$ cat config.mk
export PLATFORM = ihp-sg13g2
export DESIGN_NAME = stage_phase_accumulator
export DESIGN_NICKNAME = d
export VERILOG_FILES = /design/src/rtl/stage_phase_accumulator_pkg.sv /design/src/rtl/stage_phase_accumulator_slot_sequencer.sv /design/src/rtl/stage_phase_accumulator.sv
export SDC_FILE = /design/constraint.sdc
export NUM_CORES = 1
export LEC_CHECK = 0
export ABC_AREA = 1
export BUFFER_PORTS_ARGS = -buffer_cell sg13g2_buf_4
export CAP_MARGIN = 20
export CELL_PAD_IN_SITES_DETAIL_PLACEMENT = 1
export CELL_PAD_IN_SITES_GLOBAL_PLACEMENT = 1
export CORE_ASPECT_RATIO = 0.75
export CORE_UTILIZATION = 55
export CTS_BUF_LIST = sg13g2_buf_2 sg13g2_buf_4 sg13g2_buf_8
export CTS_CLUSTER_SIZE = 8
export DETAILED_ROUTE_END_ITERATION = 12
export PLACE_DENSITY = 0.85
export SLEW_MARGIN = 20
export SYNTH_ARGS = -nofsm -noshare
export SYNTH_HDL_FRONTEND = slang
export SYNTH_SLANG_ARGS = --single-unit
$ cat constraint.sdc
create_clock -name i_Clock -period 5.8 [get_ports i_Clock]
set_input_delay 0.29 -clock i_Clock [delete_from_list [all_inputs] [get_ports i_Clock]]
set_output_delay 0.29 -clock i_Clock [all_outputs]
set_load 0.1 [all_outputs]
$ cat src/rtl/stage_phase_accumulator_pkg.sv
`default_nettype none
// ============================================================================
//  Package   : stage_phase_accumulator_pkg
//  Purpose   : Shared sizes and types for the phase accumulator stage.
//  Revision  : 1.0  initial release
// ============================================================================
package stage_phase_accumulator_pkg;

    localparam int NUM_VOICE_OPERATORS = 16;
    localparam int VOICE_OPERATOR_ID_WIDTH = $clog2(NUM_VOICE_OPERATORS);
    localparam int PHASE_ACC_WIDTH = 24;
    localparam int PHASE_OUT_WIDTH = 16;
    localparam int FREQ_STEP_WIDTH = 16;

    typedef logic [VOICE_OPERATOR_ID_WIDTH-1:0] VoiceOperatorID_t;
    typedef logic [FREQ_STEP_WIDTH-1:0]         FrequencyStep_t;
    typedef logic [PHASE_ACC_WIDTH-1:0]         PhaseAcc_t;
    typedef logic [PHASE_OUT_WIDTH-1:0]         Phase_t;

    localparam VoiceOperatorID_t LAST_SLOT = VoiceOperatorID_t'(NUM_VOICE_OPERATORS - 1);

    // The step occupies the low bits of the accumulator; the top bits only carry.
    function automatic PhaseAcc_t f_ExtendStep(input FrequencyStep_t i_Step);
        return {{(PHASE_ACC_WIDTH - FREQ_STEP_WIDTH){1'b0}}, i_Step};
    endfunction

endpackage
`default_nettype wire

$ cat src/rtl/stage_phase_accumulator_slot_sequencer.sv
`default_nettype none
// ============================================================================
//  Module    : stage_phase_accumulator_slot_sequencer
//  Purpose   : Round-robin slot counter with the matching valid/ID pipeline.
//  Revision  : 1.0  initial release
// ============================================================================
module stage_phase_accumulator_slot_sequencer
    import stage_phase_accumulator_pkg::*;
(
    input  logic             i_Clock,
    input  logic             i_Reset,
    output VoiceOperatorID_t o_ReadSlot,
    output logic             o_S1Valid,
    output VoiceOperatorID_t o_S1Slot,
    output logic             o_Valid,
    output VoiceOperatorID_t o_VoiceOperator,
    output logic             o_SampleStart
);

    VoiceOperatorID_t r_Counter;
    logic             r_S1Valid;
    VoiceOperatorID_t r_S1Slot;
    logic             r_OutValid;
    VoiceOperatorID_t r_OutSlot;
    logic             r_OutSampleStart;

    always_ff @(posedge i_Clock) begin
        if (i_Reset) begin
            r_Counter        <= '0;
            r_S1Valid        <= 1'b0;
            r_S1Slot         <= '0;
            r_OutValid       <= 1'b0;
            r_OutSlot        <= '0;
            r_OutSampleStart <= 1'b0;
        end else begin
            r_Counter        <= (r_Counter == LAST_SLOT) ? '0 : r_Counter + 1'b1;
            r_S1Valid        <= 1'b1;
            r_S1Slot         <= r_Counter;
            r_OutValid       <= r_S1Valid;
            r_OutSlot        <= r_S1Slot;
            r_OutSampleStart <= r_S1Valid && (r_S1Slot == '0);
        end
    end

    assign o_ReadSlot      = r_Counter;
    assign o_S1Valid       = r_S1Valid;
    assign o_S1Slot        = r_S1Slot;
    assign o_Valid         = r_OutValid;
    assign o_VoiceOperator = r_OutSlot;
    assign o_SampleStart   = r_OutSampleStart;

endmodule
`default_nettype wire

$ cat src/rtl/stage_phase_accumulator.sv
`default_nettype none
// ============================================================================
//  Module    : stage_phase_accumulator
//  Purpose   : Per-operator phase accumulators swept once per sample period.
//  Revision  : 1.0  initial release
// ============================================================================
module stage_phase_accumulator
    import stage_phase_accumulator_pkg::*;
(
    input  logic             i_Clock,
    input  logic             i_Reset,
    output logic             o_Valid,
    output Phase_t           o_Phase,
    output VoiceOperatorID_t o_VoiceOperator,
    output logic             o_SampleStart,
    input  logic [1:0]       i_FrequencyWriteEnable,
    input  VoiceOperatorID_t i_FrequencyWriteAddr,
    input  logic [7:0]       i_FrequencyWriteData,
    input  logic             i_PhaseResetEnable,
    input  VoiceOperatorID_t i_PhaseResetAddr
);

    VoiceOperatorID_t w_ReadSlot;
    logic             w_S1Valid;
    VoiceOperatorID_t w_S1Slot;

    stage_phase_accumulator_slot_sequencer u_slot_sequencer (
        .i_Clock         (i_Clock),
        .i_Reset         (i_Reset),
        .o_ReadSlot      (w_ReadSlot),
        .o_S1Valid       (w_S1Valid),
        .o_S1Slot        (w_S1Slot),
        .o_Valid         (o_Valid),
        .o_VoiceOperator (o_VoiceOperator),
        .o_SampleStart   (o_SampleStart)
    );

    PhaseAcc_t      r_PhaseMem [NUM_VOICE_OPERATORS];
    FrequencyStep_t r_FreqMem  [NUM_VOICE_OPERATORS];
    logic [NUM_VOICE_OPERATORS-1:0] r_Pending;

    PhaseAcc_t      r_S1Acc;
    FrequencyStep_t r_S1Step;
    logic           r_S1Pending;
    logic           r_S1ReqHit;
    Phase_t         r_Phase;

    logic      w_Consume;
    PhaseAcc_t w_NextAcc;
    Phase_t    w_PhaseOut;

    always_ff @(posedge i_Clock) begin
        if (!i_Reset) begin
            if (i_FrequencyWriteEnable[0]) r_FreqMem[i_FrequencyWriteAddr][7:0]  <= i_FrequencyWriteData;
            if (i_FrequencyWriteEnable[1]) r_FreqMem[i_FrequencyWriteAddr][15:8] <= i_FrequencyWriteData;
        end
    end

    // Stage 1: registered reads; a request landing on the slot being read is
    // remembered so the later clear cannot swallow it.
    always_ff @(posedge i_Clock) begin
        r_S1Acc     <= r_PhaseMem[w_ReadSlot];
        r_S1Step    <= r_FreqMem[w_ReadSlot];
        r_S1Pending <= r_Pending[w_ReadSlot];
        r_S1ReqHit  <= !i_Reset && i_PhaseResetEnable && (i_PhaseResetAddr == w_ReadSlot);
    end

    always_comb begin
        w_Consume  = r_S1Pending;
        w_NextAcc  = r_S1Acc + f_ExtendStep(r_S1Step);
        w_PhaseOut = r_S1Acc[PHASE_ACC_WIDTH-1 -: PHASE_OUT_WIDTH];
        if (w_Consume) begin
            w_NextAcc  = f_ExtendStep(r_S1Step);
            w_PhaseOut = '0;
        end
    end

    always_ff @(posedge i_Clock) begin
        if (!i_Reset && w_S1Valid) begin
            r_PhaseMem[w_S1Slot] <= w_NextAcc;
        end
    end

    // A set issued in the same cycle as the clear is ordered last so it wins.
    always_ff @(posedge i_Clock) begin
        if (i_Reset) begin
            r_Pending <= '1;
        end else begin
            if (w_S1Valid && r_S1Pending && !r_S1ReqHit) begin
                r_Pending[w_S1Slot] <= 1'b0;
            end
            if (i_PhaseResetEnable) begin
                r_Pending[i_PhaseResetAddr] <= 1'b1;
            end
        end
    end

    always_ff @(posedge i_Clock) begin
        if (i_Reset) begin
            r_Phase <= '0;
        end else begin
            r_Phase <= w_S1Valid ? w_PhaseOut : '0;
        end
    end

    assign o_Phase = r_Phase;

endmodule
`default_nettype wire

==> reports/metrics.yaml, run 1 <==
nNetsFinal: 4850
slowest_stage: "o21ai_1"
pwr-share-comb_pct: 11.6
fmaxAchievable_mhz: 369
tap_cells: 0
cts.sinks: 729
start_kind: "flop"
post_drt_via_cell_ratio: 5.91
initial_core_util_pct: 56.0
finClkSkew_ps: 13.2
tns_ps: 0
synth_warnings: 1
cts.repair_timing.setup_buffer_count: 0
p_sw_share_pct: 20.4
synth-xor-area-share_pct: 0.116
cts_max_level: 4
wl_microns: 149000
p_int_uw: 9530
grt_max_degree: 17
min_path_type: "input pin to flop"
synth_compound_area_share_pct: 14.6
fin_util_pct: 63.5
end_kind: "flop"
cts_tree: "built"
synth.distinct_cells: 31
hold_violations: 0
dpl.hpwl_microns: 115000
yosys.area_share.simple_pct: 21.1
use_metal3_pct: 25.5
slew_viol_final: 0
syn-cell-area_sq_mm: 0.0626
slowest_delay_ps: 260
fin_crit_sh_pct: 46.8
p_leak_uw: 2.37
top_usage_layer: "Metal2"
grt_pass1_vias: 30468
yosys_most_used_dff: "dfrbpq_1"
cp_top_family: "simple AND/OR/NAND/NOR gates"
boundaryPins: 43
ant_nets: 0
rsz0062_at_grt: "false"
path_clk_slew_ps: 40
io_buffers: 42
outcome: "finished, violations left"
die_h_microns: 327
firstDrtPassIters: 5
wire_per_inst_microns: 30.9
core_area_sq_mm: 0.112
avgSynthCellArea_sq_um: 16.1
clock_latency_ps: 400
yosys-top-cells-area: "dfrbpq_1 57%, nand2_1 6.6%, a21oi_1 6.3%"
synthMostInstantiatedCell: "dfrbpq_1"
crit_path_cell_trace: "nand2_2, o21ai_1, nand2_2, nand2_2, nand2_2, nand2_2, nand2_2, nand2_2, nand3_1, nand2b_2, nand3_1, nand2_2, nand3_1, nand2_2, nand4_1, nand2_2, nand3_1, o21ai_1, buf_1, buf_1, nand3_1, nand2_1"
fp.dieW_microns: 425
crit_fanout: 8
synthMuxAreaShare_pct: 0.522
finalCriticalPeriod_ps: 2710
cts_buffers: 109
synthCells: 3878
antenna_cells: 0
drive_gt1_share_pct: 3.89
crit_required_ps: 6070
use_metal4_pct: 0.173
seq_area_frac_synth_pct: 57.0
drt_iter0_drc: 1416
drv_cap: 0
syn2layout_area_growth_pct: 13.5
antenna_found_initial: 0
synth_seq_cells: 729
cp.arrival_ps: 2980
postCtsHoldBufs: 0
maxSlewHeadroom_pct: 66.3
place.gp.congestion: 0.474
drv_fanout: 1
die-area_sq_mm: 0.139
finalSetupViolCount: 0
vias: 28575
worst-path-buf-inv: 2
grt-ovfl-total: 0
worstMarginPinSlew_ps: 845
crit_path_frequent_cell: "nand2_2"
violations: "max-fanout violations"
grt_pass1_wl_microns: 227000
ir_worst_vdd_v: 0.00491
synth_comb_area_leader: "simple AND/OR/NAND/NOR gates"
pwr-share-seq_pct: 65.8
synth_commonest_cells: "729 x dfrbpq_1, 567 x nand2_1, 433 x a21oi_1"
power.density_mw_per_mm2: 169
num-fill-cells: 7487
cts_resized: 0
power_frac_clock_pct: 22.6
cts_root_buffer: "buf_8"
crit_type: "flop to flop"
yosys.area.top_type: "dfrbpq_1"
yosys.area.top_type_share_pct: 57.0
drc: 0
rows: 76
clk_path_buf_depth: 3
p_switching_uw: 2450
grtUsageTotal_pct: 13.8
use_metal2_pct: 30.0
[cell usage in the layout, fill, tap and decap left out, types with 3 or more instances in the layout]
cell | synthesis | layout
o21ai_1 | 420 | 420
nand2b_1 | 233 | 233
nand2_1 | 567 | 567
nor2_1 | 419 | 419
nor3_1 | 11 | 11
a221oi_1 | 50 | 50
mux2_1 | 18 | 18
nand4_1 | 10 | 10
nand2_2 | 23 | 23
xnor2_1 | 3 | 3
buf_1 | 320 | 446
buf_8 | 22 | 113
buf_4 | 22 | 42
a22oi_1 | 57 | 57
dfrbpq_1 | 729 | 729
and2_1 | 5 | 5
a21oi_1 | 433 | 433
nand3_1 | 349 | 349
tiehi | 1 | 729
nor2b_1 | 22 | 22
inv_2 | 3 | 3
inv_1 | 136 | 137
[logic make-up (layout without fill, tap and decap cells)]
kind of cell	count (synthesis)	after routing
other	1	729
xor gates and xnor gates	5	5
and+or+nand+nor	1645	1645
AOI/OAI and AO/OA	963	963
buffers and inverters	517	744
muxes	18	18
DFF	729	729
[metal layers]
metal   up-vias  routed length (microns)
Metal5        -                      180
Metal4       12                     3200
Metal3      493                    75000
Metal2    13404                    71100
Metal1    14666                        -
[state kept, by name, summed over array words and instances, names as in the netlist]
name                              count
o_Phase                              16
r_S1Step                             16
u_slot_sequencer.o_Valid              1
u_slot_sequencer.o_VoiceOperator      4
r_S1Pending                           1
u_slot_sequencer.o_S1Slot             4
r_PhaseMem                          384
r_Pending                            16
r_S1Acc                              24
u_slot_sequencer.o_SampleStart        1
u_slot_sequencer.o_S1Valid            1
r_S1ReqHit                            1
r_FreqMem                           256
u_slot_sequencer.o_ReadSlot           4
[tightest hold or removal path: stages]
cell     delay [ps]
buf_4            70
nand4_1          60
nand3_1          70
[metrics by stage]
stage	instances	hold WS [ps]	cell area, sq um	power, uW	setup WS [ps]
2_1_floorplan	4606	265	67900	8820	3850
3_3_place_gp	4718	275	68400	9220	3250
3_5_place_dp	4718	279	68400	9290	3160
4_1_cts	4833	84.1	71100	11900	3150
5_1_grt	4833	57.7	71100	12400	2790
6_report	4833	139	71100	12000	3090
[power by group through the flow]
stage	Clock [uW]	Sequential, uW	Combinational (uW)
6_report	2710	7880	1390
5_1_grt	2900	7920	1540
4_1_cts	2710	7880	1360
3_5_place_dp	0	7940	1350
3_3_place_gp	0	7930	1290
2_1_floorplan	0	7850	970
[cell type report]
class                           count  area, sq um  share of cell area [%]
Clock inverter                      2         23.6                  0.0332
Tie cell                          729         5290                    7.45
Timing Repair Buffer              490         3860                    5.44
Multi-Input combinational cell   2631        22700                    32.0
Inverter                          139          762                    1.07
Clock buffer                      113         2670                    3.75
Sequential cell                   729        35700                    50.3
[final timing paths]
kind                        from  slack [ps]  cells past startpoint                 to
max                   r_S1Acc[0]        3090                     22  r_PhaseMem[4][22]
min          i_PhaseResetAddr[0]         140                      3       r_Pending[5]
max reg2reg           r_S1Acc[0]        3090                     22  r_PhaseMem[4][22]
min reg2reg      r_FreqMem[4][8]         290                      2    r_FreqMem[4][8]
No activity file was read; power rests on OpenSTA's default activity.
==> run 2, diff against run 1 <==
- CORE_UTILIZATION: 55 -> 51
- PLACE_DENSITY: 0.85 -> 0.79
- clock period: 5.8 -> 2.75 ns (I/O delays scaled with it)
==> run 2 against run 1 <==
Effect of this change:
- the flow still finishes with violations (max-fanout violations)
- utilization shrank 4.0 points
- hold slack lost 42 ps
- via count is essentially flat
- critical path depth shrank 1
- flip-flop and latch count is the same
- largest power group unchanged
- global-route usage shrank 1.1 points
- first-iteration DRC count shrank 9.0%
==> reports/metrics.yaml, run 2 (synthesis gave the netlist of run 1 again) <==
outcome: "finished, violations left"  # unchanged
violations: "max-fanout violations"  # unchanged
maxSlewHeadroom_pct: 63.7  # was 66.3%
cts.sinks: 729  # unchanged
slowest_stage: "dfrbpq_1"  # was o21ai_1
grt_max_degree: 17  # unchanged
power.density_mw_per_mm2: 352  # was 169 mW/mm^2
wl_microns: 148000  # was 149000 microns
rows: 79  # was 76
drc: 0  # unchanged
ant_nets: 0  # unchanged
multi_input_area_sq_mm: 0.0227  # unchanged
finClkSkew_ps: 14.7  # was 13.2 ps
crit_type: "flop to flop"  # unchanged
dp_cells: 4768  # was 4718
crit_path_cell_trace: "nand2_2, o21ai_1, nand2_2, nand2_2, nand2_2, nand2_2, nand2_2, nand2_2, nand3_1, nand2b_2, nand3_1, nand2_2, nand3_1, nand2_2, nand4_1, nand2_2, nand3_1, o21ai_1, buf_2, buf_1, a21oi_1"  # was nand2_2, o21ai_1, nand2_2, nand2_2, nand2_2, nand2_2, nand2_2, nand2_2, nand3_1, nand2b_2, nand3_1, nand2_2, nand3_1, nand2_2, nand4_1, nand2_2, nand3_1, o21ai_1, buf_1, buf_1, nand3_1, nand2_1
num-fill-cells: 8125  # was 7487
fp.dieW_microns: 440  # was 425 microns
wl_metal2_microns: 72500  # was 71100 microns
p_leak_uw: 2.91  # was 2.37 uW
layout_common_cells: "729 x dfrbpq_1, 729 x tiehi, 567 x nand2_1"  # unchanged
tap_cells: 0  # unchanged
ir_worst_vdd_v: 0.00633  # was 0.00491 V
die-area_sq_mm: 0.149  # was 0.139 sq mm
min_path_type: "input pin to flop"  # unchanged
drive_gt1_share_pct: 4.86  # was 3.89%
path_clk_slew_ps: 30  # was 40 ps
core_area_sq_mm: 0.121  # was 0.112 sq mm
clock_latency_ps: 400  # about the same
cp.arrival_ps: 2730  # was 2980 ps
dr_wl_metal4_microns: 2500  # was 3200 microns
cts_resized: 0  # unchanged
syn2layout_area_growth_pct: 14.7  # was 13.5%
largest_reg_flops: 384  # unchanged
slew_viol_final: 0  # unchanged
slowest_delay_ps: 200  # was 260 ps
drv_fanout: 1  # unchanged
nNetsFinal: 4912  # was 4850
worstMarginPinSlew_ps: 909  # was 845 ps
drt_iter0_drc: 1288  # was 1416
post_drt_via_cell_ratio: 5.84  # was 5.91
stdcell_count: 4895  # was 4833
top_regs: "r_PhaseMem: 384 flops, r_FreqMem: 256 flops, r_S1Acc: 24 flops"  # unchanged
regArea_sq_mm: 0.0357  # unchanged
tns_ps: 0  # unchanged
hold_violations: 0  # unchanged
grt-ovfl-total: 0  # unchanged
start_kind: "flop"  # unchanged
wire_per_inst_microns: 30.2  # was 30.9 microns
antenna_cells: 0  # unchanged
grtUsageTotal_pct: 12.7  # was 13.8%
cts_max_level: 4  # unchanged
finalSetupViolCount: 0  # unchanged
route.metal3.wl_microns: 72600  # was 75000 microns
place.gp.congestion: 0.442  # was 0.474
firstDrtPassIters: 5  # unchanged
end_kind: "flop"  # unchanged
crit_required_ps: 3020  # was 6070 ps
cts_tree: "built"  # unchanged
die_h_microns: 338  # was 327 microns
grt_pass1_vias: 30808  # was 30.5k
fmaxAchievable_mhz: 405  # was 369 MHz
crit_fanout: 8  # unchanged
clk_path_buf_depth: 3  # unchanged
io_buffers: 42  # unchanged
grt_pass1_wl_microns: 224000  # was 227000 microns
initial_core_util_pct: 51.9  # was 56.0%
vias: 28580  # about the same
crit_path_frequent_cell: "nand2_2"  # unchanged
drv_cap: 0  # unchanged
boundaryPins: 43  # unchanged
antenna_found_initial: 0  # unchanged
regMostFlops: "r_PhaseMem"  # unchanged
dpl.hpwl_microns: 114000  # was 115000 microns
cts_root_buffer: "buf_8"  # unchanged
fin_crit_sh_pct: 89.7  # was 46.8%
finalCriticalPeriod_ps: 2470  # was 2710 ps
cts_buffers: 109  # unchanged
## run 2: metrics by stage
stage | area, sq um | hold slack (ps) | power, uW | util, % | worst slack (ps)
2_1_floorplan | 67900 | 265 | 18600 | - | 801
3_3_place_gp | 68900 | 274 | 19400 | 57.1 | 323
3_5_place_dp | 68900 | 279 | 19600 | 57.1 | 266
4_1_cts | 71800 | 37.6 | 25200 | 59.5 | 241
5_1_grt | 71800 | 18.3 | 26100 | 59.5 | -3.49
6_report | 71800 | 97.3 | 25300 | 59.5 | 284
## run 2: power by group
part	internal [uW]	switching [uW]
logic	1030	1910
clock network	3030	2700
registers	16100	502
## run 2: timing repair
action / CTS / global route
hold buffers: 10 / 0
setup endpoints to repair: 0 / 5
endpoints found under the hold margin: 15 / 0
setup buffers: 0 / 2
## run 2: critical path, delay by kind of cell (launching register included)
family | cells | cell delay [ps]
buffers and inverters | 2 | 380
AO/OA/AOI/OAI | 3 | 460
AND/OR/NAND/NOR | 16 | 1300
flip-flops | 1 | 200
## run 2: final timing paths
path              slack, ps  cells past startpoint           endpoint               startpoint
hold / removal          100                      4    r_FreqMem[0][3]  i_FrequencyWriteAddr[3]
hold reg to reg         290                      2   r_FreqMem[12][8]         r_FreqMem[12][8]
setup / recovery        280                     21  r_PhaseMem[4][21]               r_S1Acc[0]
setup reg to reg        280                     21  r_PhaseMem[4][21]               r_S1Acc[0]
## run 2: layer usage
metal | vias to the layer above | share of wire, % | track usage, %
Metal2 | 13411 | 49 | 28.4
Metal3 | 373 | 49 | 22.8
Metal5 | - | 0.049 | 0
Metal4 | 6 | 1.7 | 0.0586
Metal1 | 14790 | - | -
## run 2: area by class of cell
cell class / instances / share of cell area [%]
Sequential cell: 729 / 49.7
Multi-Input combinational cell: 2631 / 31.7
Tie cell: 729 / 7.37
Timing Repair Buffer: 552 / 6.43
Clock buffer: 113 / 3.71
Inverter: 139 / 1.06
Clock inverter: 2 / 0.0328
==> run 3, diff against run 2 <==
- PLACE_DENSITY: 0.79 -> default
- PLACE_DENSITY_LB_ADDON: default -> 0.1
==> run 3 against run 2 <==
Effect of this change:
- critical endpoint is now r_PhaseMem[2][19]
- combinational power about the same
- global-route usage fell by 0.15 points
- the run still ends with max-fanout violations unresolved
- sequential power is essentially flat
- largest cell class unchanged
==> reports/metrics.yaml, run 3 (synthesis gave the netlist of run 1 again) <==
clk_path_buf_depth: 3  # unchanged
min_path_type: "input pin to flop"  # unchanged
die-area_sq_mm: 0.149  # unchanged
cts_max_level: 4  # unchanged
boundaryPins: 43  # unchanged
crit_fanout: 6  # was 8
largest_reg_flops: 384  # unchanged
wire_per_inst_microns: 29.8  # was 30.2 microns
layout_common_cells: "729 x dfrbpq_1, 729 x tiehi, 567 x nand2_1"  # unchanged
crit_start: "r_S1Step[0]"  # was r_S1Acc[0]
syn2layout_area_growth_pct: 15.0  # was 14.7%
worstRegToRegCells: 21  # unchanged
end_kind: "flop"  # unchanged
dpl.hpwl_microns: 113000  # was 114000 microns
crit_path_end: "r_PhaseMem[2][19]"  # was r_PhaseMem[4][21]
core_area_sq_mm: 0.121  # unchanged
start_kind: "flop"  # unchanged
finalSetupViolCount: 0  # unchanged
num-fill-cells: 8098  # was 8125
die_h_microns: 338  # unchanged
fp.dieW_microns: 440  # unchanged
cts_buffers: 109  # unchanged
antenna_cells: 0  # unchanged
drv_fanout: 1  # unchanged
tns_ps: 0  # unchanged
firstDrtPassIters: 5  # unchanged
grt-ovfl-total: 0  # unchanged
drc: 0  # unchanged
path_clk_slew_ps: 40  # was 30 ps
place.gp.congestion: 0.457  # was 0.442
slew_viol_final: 0  # unchanged
slowest_delay_ps: 300  # was 200 ps
nNetsFinal: 4920  # was 4912
tap_cells: 0  # unchanged
worstMarginPinSlew_ps: 724  # was 909 ps
cp.arrival_ps: 2710  # was 2730 ps
regMostFlops: "r_PhaseMem"  # unchanged
fin_crit_sh_pct: 89.1  # was 89.7%
crit_path_cell_trace: "nand2_2, o21ai_1, nand2_2, nand2_2, nand2_2, nand2_2, nand2_2, nand2_2, nand3_1, nand2b_2, nand3_1, nand2_2, nand3_1, nand2_2, nand4_1, nand2_2, nand2_2, o21ai_1, nand3_1, buf_1, a21oi_1"  # was nand2_2, o21ai_1, nand2_2, nand2_2, nand2_2, nand2_2, nand2_2, nand2_2, nand3_1, nand2b_2, nand3_1, nand2_2, nand3_1, nand2_2, nand4_1, nand2_2, nand3_1, o21ai_1, buf_2, buf_1, a21oi_1
cp_top_family: "simple AND/OR/NAND/NOR gates"  # unchanged
drv_cap: 0  # unchanged
grtUsageTotal_pct: 12.6  # was 12.7%
crit_path_frequent_cell: "nand2_2"  # unchanged
wl_microns: 146000  # was 148000 microns
power.density_mw_per_mm2: 350  # was 352 mW/mm^2
hold_violations: 0  # unchanged
ant_nets: 0  # unchanged
vias: 28432  # was 28.6k
cts_tree: "built"  # unchanged
clock_latency_ps: 400  # about the same
r2r-start: "r_S1Step[0]"  # was r_S1Acc[0]
outcome: "finished, violations left"  # unchanged
top_regs: "r_PhaseMem: 384 flops, r_FreqMem: 256 flops, r_S1Acc: 24 flops"  # unchanged
cts.sinks: 729  # unchanged
rsz0062_at_grt: "false"
finClkSkew_ps: 16.0  # was 14.7 ps
drive_gt1_share_pct: 5.28  # was 4.86%
crit_required_ps: 3010  # was 3020 ps
ir_worst_vdd_v: 0.0106  # was 0.00633 V
worst-path-buf-inv: 1  # was 2
maxSlewHeadroom_pct: 71.1  # was 63.7%
crit_type: "flop to flop"  # unchanged
p_leak_uw: 2.90  # was 2.91 uW
grt_pass1_wl_microns: 221000  # was 224000 microns
finalCriticalPeriod_ps: 2450  # was 2470 ps
initial_core_util_pct: 51.9  # unchanged
grt_max_degree: 17  # unchanged
io_buffers: 42  # unchanged
post_drt_via_cell_ratio: 5.80  # was 5.84
ff2ff_setup_slack_ps: 300  # was 280 ps
violations: "max-fanout violations"  # unchanged
drt_iter0_drc: 1480  # was 1288
rows: 79  # unchanged
cts_root_buffer: "buf_8"  # unchanged
cts_resized: 0  # unchanged
slowest_stage: "nand3_1"  # was dfrbpq_1
r2r-end: "r_PhaseMem[2][19]"  # was r_PhaseMem[4][21]
worst_hold_slack_ps: 74.9  # was 97.3 ps
antenna_found_initial: 0  # unchanged
grt_pass1_vias: 30440  # was 30.8k
path_depth: 21  # unchanged
fmaxAchievable_mhz: 408  # was 405 MHz
-- run 3: changes by cell type in the layout (fill, tap and decap cells not counted), sizes merged --
cell	change
dlygate4sd3	+1
buf	+7
-- run 3: metal layers --
| metal | GRT usage, % | routed length, microns | up-vias |
|---|---|---|---|
| Metal5 | 0 | 1 | - |
| Metal4 | 0.0642 | 2750 | 2 |
| Metal3 | 22.7 | 72300 | 408 |
| Metal2 | 27.8 | 70900 | 13215 |
| Metal1 | - | - | 14807 |
-- run 3: metrics by stage --
| step | power [uW] | utilization [%] | std cells | setup slack, ps | cell area, sq um |
|---|---|---|---|---|---|
| final | 25200 | 59.7 | 4903 | 299 | 72000 |
| after CTS | 25200 | 59.6 | 4896 | 226 | 71900 |
| after floorplan | 18600 | - | 4606 | 801 | 67900 |
| after global placement | 19400 | 57.2 | 4770 | 339 | 69100 |
| after global routing | 26100 | 59.7 | 4903 | 28.0 | 72000 |
| after detailed placement | 19600 | 57.2 | 4770 | 228 | 69100 |
-- run 3: layout make-up --
type / count / area, sq um / area share, %
Clock buffer: 113 / 2670 / 3.70
Clock inverter: 2 / 23.6 / 0.0328
Inverter: 139 / 762 / 1.06
Multi-Input combinational cell: 2631 / 22700 / 31.6
Sequential cell: 729 / 35700 / 49.6
Tie cell: 729 / 5290 / 7.35
Timing Repair Buffer: 560 / 4810 / 6.69
-- run 3: worst min path at each step --
stage | from | slack [ps] | cells past startpoint | end
after CTS | i_PhaseResetAddr[3] | 9 | 4 | r_Pending[5]
after detailed placement | r_FreqMem[13][8] | 280 | 2 | r_FreqMem[13][8]
final | i_PhaseResetAddr[3] | 70 | 4 | r_Pending[5]
after global routing | i_FrequencyWriteData[7] | 10 | 3 | r_FreqMem[14][7]
after global placement | r_FreqMem[5][3] | 270 | 2 | r_FreqMem[5][3]
after floorplan | r_S1Acc[8] | 260 | 2 | o_Phase[0]
-- run 3: power breakdown --
| group | internal, uW | total [uW] | switching [uW] |
|---|---|---|---|
| clock | 3030 | 5700 | 2670 |
| combinational | 1040 | 2900 | 1870 |
| sequential | 16100 | 16600 | 505 |
-- run 3: worst reg2reg max path, delay by kind of cell, from the launching register on --
kind,cells,stage delay (ps)
AOI/OAI and AO/OA,3,390
buffers and inverters,1,200
DFF,1,200
and+or+nand+nor,17,1550
-- run 3: what timing repair did --
item | 4_1_cts | 5_1_grt
hold buffers | 11 | 0
setup endpoints to repair | 0 | 12
setup buffers | 0 | 7
endpoints found under the hold margin | 17 | 0
